<file path="config.mk">
export PLATFORM = ihp-sg13g2
export DESIGN_NAME = mem_lsu
export DESIGN_NICKNAME = d
export VERILOG_FILES = /design/src/rtl/mem_lsu_pkg.sv /design/src/rtl/mem_lsu_align.sv /design/src/rtl/mem_lsu.sv
export SDC_FILE = /design/constraint.sdc
export NUM_CORES = 1
export LEC_CHECK = 0
export ABC_AREA = 1
export BUFFER_PORTS_ARGS = -buffer_cell sg13g2_buf_2
export CORE_UTILIZATION = 23
export DETAILED_ROUTE_END_ITERATION = 8
export PLACE_DENSITY = 0.55
export SLEW_MARGIN = 20
export SYNTH_ARGS = -nofsm -noshare
export SYNTH_HDL_FRONTEND = slang
export SYNTH_SLANG_ARGS = --single-unit
export TNS_END_PERCENT = 30
</file>
<file path="constraint.sdc">
create_clock -name clk -period 1.25 [get_ports clk]
set_input_delay 0.1875 -clock clk [delete_from_list [all_inputs] [get_ports clk]]
set_output_delay 0.1875 -clock clk [all_outputs]
set_load 0.1 [all_outputs]
</file>
<file path="src/rtl/mem_lsu_pkg.sv">
`default_nettype none
// ============================================================================
// Module      : mem_lsu_pkg
// Description : Shared widths, RV32 load/store size codes and LSU FSM states.
// Revision    : 1.0 - initial release
// ============================================================================
package mem_lsu_pkg;

    // Default byte-address and data-word widths of the core/RAM interface
    localparam int API_ADDR_WIDTH = 32;
    localparam int API_DATA_WIDTH = 32;

    // RV32 funct3 size/sign codes for loads and stores
    localparam logic [2:0] LSU_B  = 3'b000;
    localparam logic [2:0] LSU_H  = 3'b001;
    localparam logic [2:0] LSU_W  = 3'b010;
    localparam logic [2:0] LSU_BU = 3'b100;
    localparam logic [2:0] LSU_HU = 3'b101;

    // LSU sequencing states, explicitly encoded
    typedef enum logic [1:0] {
        LSU_IDLE  = 2'd0,
        LSU_ISSUE = 2'd1,
        LSU_WAIT  = 2'd2,
        LSU_RESP  = 2'd3
    } lsu_state_t;

endpackage
`default_nettype wire

</file>
<file path="src/rtl/mem_lsu_align.sv">
`default_nettype none
// ============================================================================
// Module      : mem_lsu_align
// Description : Combinational byte-lane logic: legality, store write mask,
//               store lane replication and load extraction/extension.
// Revision    : 1.0 - initial release
// ============================================================================
module mem_lsu_align
    import mem_lsu_pkg::*;
#(
    parameter int DATA_WIDTH = API_DATA_WIDTH
) (
    input  logic [2:0]            funct3,
    input  logic                  we,
    input  logic [1:0]            offset,
    input  logic [DATA_WIDTH-1:0] wdata,
    input  logic [DATA_WIDTH-1:0] rdata,
    output logic [3:0]            wr_mask,
    output logic [DATA_WIDTH-1:0] store_data,
    output logic [DATA_WIDTH-1:0] load_data,
    output logic                  legal
);

    logic [DATA_WIDTH-1:0] w_shifted;

    // Bring the addressed byte/half down to bit 0 of the read word
    assign w_shifted = rdata >> {offset, 3'b000};

    // Decode size/sign and produce lane mask, replicated store data and extended load data
    always_comb begin
        legal      = 1'b0;
        wr_mask    = 4'b0000;
        store_data = '0;
        load_data  = '0;
        case (funct3)
            LSU_B: begin
                legal      = 1'b1;
                wr_mask    = 4'b0001 << offset;
                store_data = {4{wdata[7:0]}};
                load_data  = {{(DATA_WIDTH-8){w_shifted[7]}}, w_shifted[7:0]};
            end
            LSU_H: begin
                legal      = ~offset[0];
                wr_mask    = 4'b0011 << offset;
                store_data = {2{wdata[15:0]}};
                load_data  = {{(DATA_WIDTH-16){w_shifted[15]}}, w_shifted[15:0]};
            end
            LSU_W: begin
                legal      = (offset == 2'b00);
                wr_mask    = 4'b1111;
                store_data = wdata;
                load_data  = w_shifted;
            end
            LSU_BU: begin
                // Unsigned sizes exist only for loads
                legal      = ~we;
                load_data  = {{(DATA_WIDTH-8){1'b0}}, w_shifted[7:0]};
            end
            LSU_HU: begin
                legal      = ~we & ~offset[0];
                load_data  = {{(DATA_WIDTH-16){1'b0}}, w_shifted[15:0]};
            end
            default: begin
                legal      = 1'b0;
            end
        endcase
    end

endmodule
`default_nettype wire

</file>
<file path="src/rtl/mem_lsu.sv">
`default_nettype none
// ============================================================================
// Module      : mem_lsu
// Description : RV32 load/store unit driving a single-port byte-masked RAM
//               with a one-cycle registered read; valid/ready on both sides.
// Revision    : 1.0 - initial release
// ============================================================================
module mem_lsu
    import mem_lsu_pkg::*;
#(
    parameter int ADDR_WIDTH = API_ADDR_WIDTH,
    parameter int DATA_WIDTH = API_DATA_WIDTH
) (
    input  logic                  clk,
    input  logic                  reset_n,
    input  logic                  req_valid_i,
    output logic                  req_ready_o,
    input  logic                  req_we_i,
    input  logic [2:0]            req_funct3_i,
    input  logic [ADDR_WIDTH-1:0] req_addr_i,
    input  logic [DATA_WIDTH-1:0] req_wdata_i,
    output logic                  rsp_valid_o,
    input  logic                  rsp_ready_i,
    output logic [DATA_WIDTH-1:0] rsp_rdata_o,
    output logic                  rsp_err_o,
    output logic                  mem_en_o,
    output logic [ADDR_WIDTH-1:0] mem_address_o,
    output logic [DATA_WIDTH-1:0] mem_data_o,
    output logic [3:0]            mem_wr_mask_o,
    input  logic [DATA_WIDTH-1:0] mem_data_i
);

    lsu_state_t            r_state;
    lsu_state_t            w_state_nxt;
    logic [1:0]            r_offset;
    logic [2:0]            r_funct3;
    logic                  r_we;
    logic                  r_rsp_err;
    logic [DATA_WIDTH-1:0] r_rsp_rdata;
    logic                  r_mem_en;
    logic [ADDR_WIDTH-1:0] r_mem_address;
    logic [DATA_WIDTH-1:0] r_mem_data;
    logic [3:0]            r_mem_wr_mask;
    logic                  w_rsp_err_nxt;
    logic [DATA_WIDTH-1:0] w_rsp_rdata_nxt;
    logic                  w_mem_en_nxt;
    logic [ADDR_WIDTH-1:0] w_mem_address_nxt;
    logic [DATA_WIDTH-1:0] w_mem_data_nxt;
    logic [3:0]            w_mem_wr_mask_nxt;
    logic                  w_idle;
    logic                  w_accept;
    logic [2:0]            w_sel_funct3;
    logic [1:0]            w_sel_offset;
    logic                  w_sel_we;
    logic [3:0]            w_mask;
    logic [DATA_WIDTH-1:0] w_store_data;
    logic [DATA_WIDTH-1:0] w_load_data;
    logic                  w_legal;

    assign w_idle      = (r_state == LSU_IDLE);
    assign w_accept    = req_valid_i & w_idle;
    assign req_ready_o = w_idle;
    assign rsp_valid_o = (r_state == LSU_RESP);

    // While idle the lane logic looks at the live request; afterwards at the captured fields
    assign w_sel_funct3 = w_idle ? req_funct3_i    : r_funct3;
    assign w_sel_offset = w_idle ? req_addr_i[1:0] : r_offset;
    assign w_sel_we     = w_idle ? req_we_i        : r_we;

    mem_lsu_align #(
        .DATA_WIDTH (DATA_WIDTH)
    ) u_align (
        .funct3     (w_sel_funct3),
        .we         (w_sel_we),
        .offset     (w_sel_offset),
        .wdata      (req_wdata_i),
        .rdata      (mem_data_i),
        .wr_mask    (w_mask),
        .store_data (w_store_data),
        .load_data  (w_load_data),
        .legal      (w_legal)
    );

    // Next state, next response and next RAM port values; RAM port defaults to idle
    always_comb begin
        w_state_nxt       = r_state;
        w_rsp_err_nxt     = r_rsp_err;
        w_rsp_rdata_nxt   = r_rsp_rdata;
        w_mem_en_nxt      = 1'b0;
        w_mem_address_nxt = '0;
        w_mem_data_nxt    = '0;
        w_mem_wr_mask_nxt = 4'b0000;
        case (r_state)
            LSU_IDLE: begin
                if (w_accept) begin
                    if (w_legal) begin
                        w_state_nxt       = LSU_ISSUE;
                        w_mem_en_nxt      = 1'b1;
                        w_mem_address_nxt = req_addr_i;
                        if (req_we_i) begin
                            w_mem_data_nxt    = w_store_data;
                            w_mem_wr_mask_nxt = w_mask;
                        end
                    end else begin
                        // Illegal request answers immediately without touching the RAM
                        w_state_nxt     = LSU_RESP;
                        w_rsp_err_nxt   = 1'b1;
                        w_rsp_rdata_nxt = '0;
                    end
                end
            end
            LSU_ISSUE: begin
                if (r_we) begin
                    w_state_nxt     = LSU_RESP;
                    w_rsp_err_nxt   = 1'b0;
                    w_rsp_rdata_nxt = '0;
                end else begin
                    w_state_nxt     = LSU_WAIT;
                end
            end
            LSU_WAIT: begin
                w_state_nxt     = LSU_RESP;
                w_rsp_err_nxt   = 1'b0;
                w_rsp_rdata_nxt = w_load_data;
            end
            LSU_RESP: begin
                if (rsp_ready_i) begin
                    w_state_nxt     = LSU_IDLE;
                    w_rsp_err_nxt   = 1'b0;
                    w_rsp_rdata_nxt = '0;
                end
            end
            default: begin
                w_state_nxt = LSU_IDLE;
            end
        endcase
    end

    // State, response and RAM port registers
    always_ff @(posedge clk or negedge reset_n) begin
        if (!reset_n) begin
            r_state       <= LSU_IDLE;
            r_rsp_err     <= 1'b0;
            r_rsp_rdata   <= '0;
            r_mem_en      <= 1'b0;
            r_mem_address <= '0;
            r_mem_data    <= '0;
            r_mem_wr_mask <= 4'b0000;
        end else begin
            r_state       <= w_state_nxt;
            r_rsp_err     <= w_rsp_err_nxt;
            r_rsp_rdata   <= w_rsp_rdata_nxt;
            r_mem_en      <= w_mem_en_nxt;
            r_mem_address <= w_mem_address_nxt;
            r_mem_data    <= w_mem_data_nxt;
            r_mem_wr_mask <= w_mem_wr_mask_nxt;
        end
    end

    // Capture the request fields needed after acceptance
    always_ff @(posedge clk or negedge reset_n) begin
        if (!reset_n) begin
            r_offset <= 2'b00;
            r_funct3 <= 3'b000;
            r_we     <= 1'b0;
        end else if (w_accept) begin
            r_offset <= req_addr_i[1:0];
            r_funct3 <= req_funct3_i;
            r_we     <= req_we_i;
        end
    end

    assign rsp_err_o     = r_rsp_err;
    assign rsp_rdata_o   = r_rsp_rdata;
    assign mem_en_o      = r_mem_en;
    assign mem_address_o = r_mem_address;
    assign mem_data_o    = r_mem_data;
    assign mem_wr_mask_o = r_mem_wr_mask;

endmodule
`default_nettype wire
</file>
# Word level (Yosys, flattened, before mapping)
# Index checks and enable logic that the tools add are counted.
dict set report word_totals {
  register_bits 110
  latch_bits 0
  mem_bits_rw 0
  mem_bits_ro 0
  inputBits 104
  out_inout_bits 104
  elab_cells 69
  memories 0
}
dict set report classes {
  add_sub_neg 0
  n_mul 0
  div 0
  order_cmp 0
  eq_ne 11
  shift 3
  mux 36
  bitwise_logic 4
  reduce_logical 5
}
# cell n
set op_table {}
lappend op_table {{32-bit 2-to-1 mux} 11}
lappend op_table {{32-bit one-hot mux with 5 select lines} 1}
lappend op_table {{32-bit one-hot mux with 4 select lines} 1}
lappend op_table {{32-bit one-hot mux with 3 select lines} 1}
lappend op_table {{32-bit by 5-bit right shift with 32-bit output} 1}
lappend op_table {{4-bit 2-to-1 mux} 4}
lappend op_table {{4-bit one-hot mux with 3 select lines} 1}
lappend op_table {{1-bit 2-to-1 mux} 9}
lappend op_table {{2-bit 2-to-1 mux} 4}
lappend op_table {{2-bit one-hot mux with 4 select lines} 1}
lappend op_table {{3-bit == test (second input constant)} 2}
lappend op_table {{1-bit one-hot mux with 5 select lines} 1}
lappend op_table {{2-bit == test (second input constant)} 2}
lappend op_table {{2-bit logical NOT} 2}
lappend op_table {{2-bit by 1-bit != test with 1-bit output (second input constant)} 2}
lappend op_table {{2-bit != test (second input constant)} 2}
lappend op_table {{1-bit one-hot mux with 4 select lines} 1}
lappend op_table {{4-bit AND reduction} 1}
lappend op_table {{1-bit by 2-bit left shift with 4-bit output (first input constant)} 1}
lappend op_table {{2-bit by 2-bit left shift with 4-bit output (first input constant)} 1}
lappend op_table {{3-bit by 1-bit == test with 1-bit output (second input constant)} 1}
lappend op_table {{3-bit by 2-bit == test with 1-bit output (second input constant)} 1}
lappend op_table {{3-bit logical NOT} 1}
lappend op_table {{3-bit 2-to-1 mux} 1}
lappend op_table {{other kinds (4)} 6}

# Depth between registers and ports, before layout
dict set report logic_depth {
  word_depth 8
  depth_mapped 14
  depth_no_buf 12
}

# Cells and area by module
# From an unflattened synthesis, not the netlist that was laid out.
dict set report unflattened {
  hier_cells 590
  area_unflattened_um2 9478.1
}
# module n_inst cells_per_inst area_each_um2 seq_area_each_um2
set modules_own_cells {}
lappend modules_own_cells {mem_lsu 1 348 7406.3 5388.8}
lappend modules_own_cells {mem_lsu_align 1 242 2071.7 0.0}

# Worst setup path after synthesis
# No wires, ideal clock.
dict set report synth_timing {
  path_kind {register to register}
  startpoint {register r_state[0]}
  endpoint {register r_mem_data[10] (netlist: mem_data_o[10])}
  setup_time_ns 0.124
  arrival_ns 1.241
  t_required_ns 1.126
  path_slack_ns -0.115
  path_stages_with_launch 12
  n_path_buf 3
  synth_period_minus_slack_ns 1.365
  cell_sequence {dfrbpq_1 > nor2_2 > buf_8 > nor2b_1 > a21oi_2 > nand2_1 > nor2_2 > buf_8 > nand2b_1 > buf_4 > nand2_1 > a21oi_1}
}
dict set report synth_between {
  elab_chain_len 8
  elab_cells_between_ends 20
  cone_classes {eq/ne: 4; mux: 9; bitwise: 4; reduce/logical: 3}
}
# item line_no
set synth_rtl {}
lappend synth_rtl {{from (decl)} mem_lsu.sv:33} ;# lsu_state_t r_state;
lappend synth_rtl {{from (signal assigned)} mem_lsu.sv:150} ;# r_state <= w_state_nxt;
lappend synth_rtl {{2-bit logical NOT *} mem_lsu.sv:60} ;# assign w_idle = (r_state == LSU_IDLE);
lappend synth_rtl {{named net req_ready_o} mem_lsu.sv:17} ;# output logic req_ready_o,
lappend synth_rtl {{3-bit 2-to-1 mux (tied with other cells)} mem_lsu.sv:66} ;# assign w_sel_funct3 = w_idle ? req_funct3_i : r_funct3;
lappend synth_rtl {{3-bit by 2-bit == test with 1-bit output (tied with other cells)} mem_lsu_align.sv:35} ;# case (funct3)
lappend synth_rtl {{32-bit one-hot mux with 3 select lines or 1-bit AND (tied branches)} {mem_lsu_align.sv:35, mem_lsu_align.sv:60}}
lappend synth_rtl {{32-bit 2-to-1 mux or 1-bit one-hot mux with 5 select lines (tied branches)} {mem_lsu.sv:100, mem_lsu_align.sv:35}}
lappend synth_rtl {{32-bit 2-to-1 mux} mem_lsu.sv:96} ;# if (w_legal) begin
lappend synth_rtl {{32-bit 2-to-1 mux} mem_lsu.sv:95} ;# if (w_accept) begin
lappend synth_rtl {{32-bit 2-to-1 mux *} mem_lsu.sv:93} ;# case (r_state)
lappend synth_rtl {{named net w_mem_data_nxt[10]} mem_lsu.sv:48} ;# logic [DATA_WIDTH-1:0] w_mem_data_nxt;
lappend synth_rtl {{to (signal assigned)} mem_lsu.sv:155} ;# r_mem_data <= w_mem_data_nxt;
lappend synth_rtl {{to (decl)} mem_lsu.sv:42} ;# logic [DATA_WIDTH-1:0] r_mem_data;
# The timed path passes the listed nets; every way through them passes the cells marked *.
# A chain may end at the register's enable or synchronous reset.

# Worst setup path after layout
dict set report layout_timing {
  startpoint {register r_state[1]}
  endpoint {register r_rsp_rdata[28] (netlist: rsp_rdata_o[28])}
}
dict set report layout_between {
  elab_chain_len 7
  elab_cells_between_ends 26
  cone_classes {eq/ne: 11; shift: 1; mux: 6; bitwise: 4; reduce/logical: 4}
}
# item line_no
set layout_rtl {}
lappend layout_rtl {{branches (longest 7 deep; another with 32-bit by 5-bit right shift with 32-bit output)} n/a}
lappend layout_rtl {{to (signal assigned)} mem_lsu.sv:152} ;# r_rsp_rdata <= w_rsp_rdata_nxt;
lappend layout_rtl {{to (decl)} mem_lsu.sv:39} ;# logic [DATA_WIDTH-1:0] r_rsp_rdata;
# Parallel ways; which one is timed is not known.

==> results by group <==
STA
  • Final hold slack: roughly 0.036 ns
  • Max Freq: 712 MHz
  • Tcrit/Tclk final: 112%
  • Final min period: 1.40 ns
  • Final setup fails: between 90 and 100
  • Hold Vio Cnt, Final: 0
  • Final clock skew: around 0.0040 ns
  • Final setup margin: -0.155 ns
  • Max_slew headroom: 89.0%
  • Pins over their fanout limit: 1
  • Measured slew at the worst slew-check pin: around 0.28 ns
  • Final max-slew violation count: 0
  • RSZ-0062 raised after global routing: yes

Clock tree
  • Worst-case clock buffer depth: 2
  • TritonCTS clock tree: done
  • Clock-pin slew on the worst setup and hold paths: 0.03 ns
  • CTS H-tree depth: 4
  • Later-pin clock latency in the skew report: about 0.30 ns
  • Cts bufs inserted: 17
  • CTS Sinks: 110
  • Clk root buf: buf_8

Drt
  • Drt total wl: 27400 µm
  • DR pass1 iterations: 4
  • Average wire per standard cell: between 20 and 30 µm
  • Vias per cell: 5.05
  • Routed Antenna Nets: 0
  • Vias: 4699
  • Number of remaining DRC errors: 0
  • DRT iter0 DRCs: approximately 170

Synthesis
  • Sequential area share after synthesis: roughly three fifths
  • Post-synth cell types: 24
  • Syn_area_per_cell: about 17 µm²
  • Synthesized area: roughly 9200 µm²
  • Total of warnings raised by yosys: 1
  • Syn_nets: between 600 and 700
  • Cells after synthesis: 550
  • Register bit total from synthesis: between 100 and 150

Floorplan
  • Height of the die: about 240 µm
  • IO Count: approximately 210
  • Rows: between 50 and 60
  • Core ar.: approximately 39000 µm²
  • Die area: 55200 µm²
  • Initial Utilization: a little under a quarter
  • Tap cells: 0
  • Die X: 235 µm

GRT
  • Pin count of the biggest net entering global routing: 17
  • Vias in the first global route: around 5100
  • Antenna violations before repair: 0
  • Residual overflow from global routing: 0
  • Overall routing resource usage: approximately 6.4%
  • Global-route wire length before repair: slightly below 40000 µm

Critical path
  • Crit. End Element: flip-flop
  • CP required: 1.43 ns
  • Worst Path Max Fanout: 6
  • Arrival time worst endpoint: roughly 1.6 ns
  • Crit path launch: r_state[1]
  • Kind of critical path: flip-flop to flip-flop
  • Startpoint of the worst register-to-register path: r_state[1]
  • Crit start category: flip-flop

Finish
  • Final #Nets: between 1000 and 1500
  • Layout area overhead: 50.9%
  • Non-Filler Instances: slightly above 900
  • Filler cells: approximately 2600
  • Final core occ: between 30% and 40%
  • Share of layout cells above drive strength 1: between 40 and 50%
  • Most common cell after layout, fill and taps aside: buf_2
  • Commonest non-fill, non-tap cells in the layout: buf_2, nand2_1, buf_1, dfrbpq_1, nand2_2
  • Post-route cell area: around 14000 µm²
  • Area of the multi-input gates: 3560 µm²
  • Inserted Diodes: 0
  • Storage cell area: about 5400 µm²

Worst hold path
  • Hold WC Path Type: primary input to flip-flop
  • HP Start: req_addr_i[19]

Pwr
  • Power, Total: ~17 mW
  • Leak pwr: ~1700 nW
  • Max VDD drop: around 30 mV
  • Pwr dens: 1200 nW/µm²

Status
  • Failing checks: fanout limit, setup timing
  • Status: finished, violations left

Placement
  • Placed inst area: about 12000 µm²
  • Post-detail-place hpwl: 22300 µm
  • Routability Congestion: ~0.55
  • Placed instance count: about 860
  • Number of buffers inserted by port buffering: ~210

Job
  • Max-Cap Viols: 0
cells in the mapped netlist:
cell | count | area [µm²]
buf_2 | 6 | 54.4
a22oi_1 | 8 | 86.8
inv_2 | 3 | 21.8
nor2_1 | 25 | 181
buf_8 | 7 | 165
buf_4 | 8 | 116
a21oi_1 | 29 | 263
and2_1 | 1 | 9.07
inv_1 | 21 | 114
a21o_1 | 1 | 12.7
o21ai_1 | 12 | 109
buf_1 | 6 | 43.5
mux2_1 | 8 | 145
nor3_1 | 2 | 18.1
nand4_1 | 3 | 32.7
nand2_1 | 193 | 1400
nand2_2 | 9 | 98.0
a221oi_1 | 5 | 72.6
dfrbpq_1 | 110 | 5390
nand3_1 | 30 | 272
a21oi_2 | 2 | 29.0
nor2b_1 | 41 | 372
nor2_2 | 9 | 98.0
nand2b_1 | 11 | 99.8
metrics by stage:
step | setup TNS [ns] | setup slack, ns
3_3_place_gp | -12.49 | -0.184
4_1_cts | -10.87 | -0.147
2_1_floorplan | -2.83 | -0.0894
6_report | -11.28 | -0.155
3_5_place_dp | -14.76 | -0.219
5_1_grt | -22.39 | -0.286
sequential cells by signal, summed over array words and instances (netlist names):
| signal | flops |
|---|---|
| mem_address_o | 32 |
| mem_data_o | 32 |
| rsp_rdata_o | 32 |
| mem_wr_mask_o | 4 |
| r_funct3 | 3 |
| r_offset | 2 |
| r_state | 2 |
| mem_en_o | 1 |
| r_we | 1 |
| rsp_err_o | 1 |
cell families after synthesis:
family                 after synthesis  share of synthesized area [%]
AOI/OAI and AO/OA                   57                           6.23
buffers and inverters               51                           5.60
DFF                                110                           58.5
muxes                                8                           1.58
and+or+nand+nor                    324                           28.1
critical path: stages (launching register included):
cell and delay, ns:
dfrbpq_2 0.19, nor2_2 0.14, nor2b_1 0.07, nor2_2 0.14
buf_2 0.12, nor3_1 0.04, nor2_1 0.11, nand2_2 0.09
nand2_2 0.09, buf_1 0.11, nand3_1 0.11, nand2_2 0.06
nand2_2 0.04
timing repair:
item	4_1_cts	5_1_grt
hold buffers	0	8
endpoints found under the hold margin	0	8
pin swaps	16	16
setup endpoints to repair	99	104
setup buffers	23	8
gates resized for setup	51	66
metal layers:
metal	GRT usage [%]	vias up	wire length [µm]
Metal5	0	-	0
Metal4	0	0	83
Metal3	11.6	28	13600
Metal2	14.3	2065	13700
Metal1	-	2606	-
where the power goes:
part	switching (mW)	internal [mW]
clock network	1.06	2.03
logic	4.64	3.23
registers	0.158	5.56
cell type report:
type	instances	share of cell area [%]
multi-input cells	389	25.6
repair buffers	377	28.4
inverters	24	1.03
clock buffers	29	6.02
clock inverters	2	0.0784
flip-flops and latches	110	38.8
worst paths after layout:
check | end | slack [ns] | cells after the start
setup / recovery | rsp_rdata_o[28] | -0.15 | 12
hold / removal | mem_address_o[19] | 0.04 | 2
setup reg to reg | rsp_rdata_o[28] | -0.15 | 12
hold reg to reg | rsp_rdata_o[4] | 0.28 | 2
max in group asynchronous | mem_data_o[4] | 0.57 | 4
min in group asynchronous | rsp_rdata_o[13] | 0.21 | 2
Power figures use the tool's default switching activity.
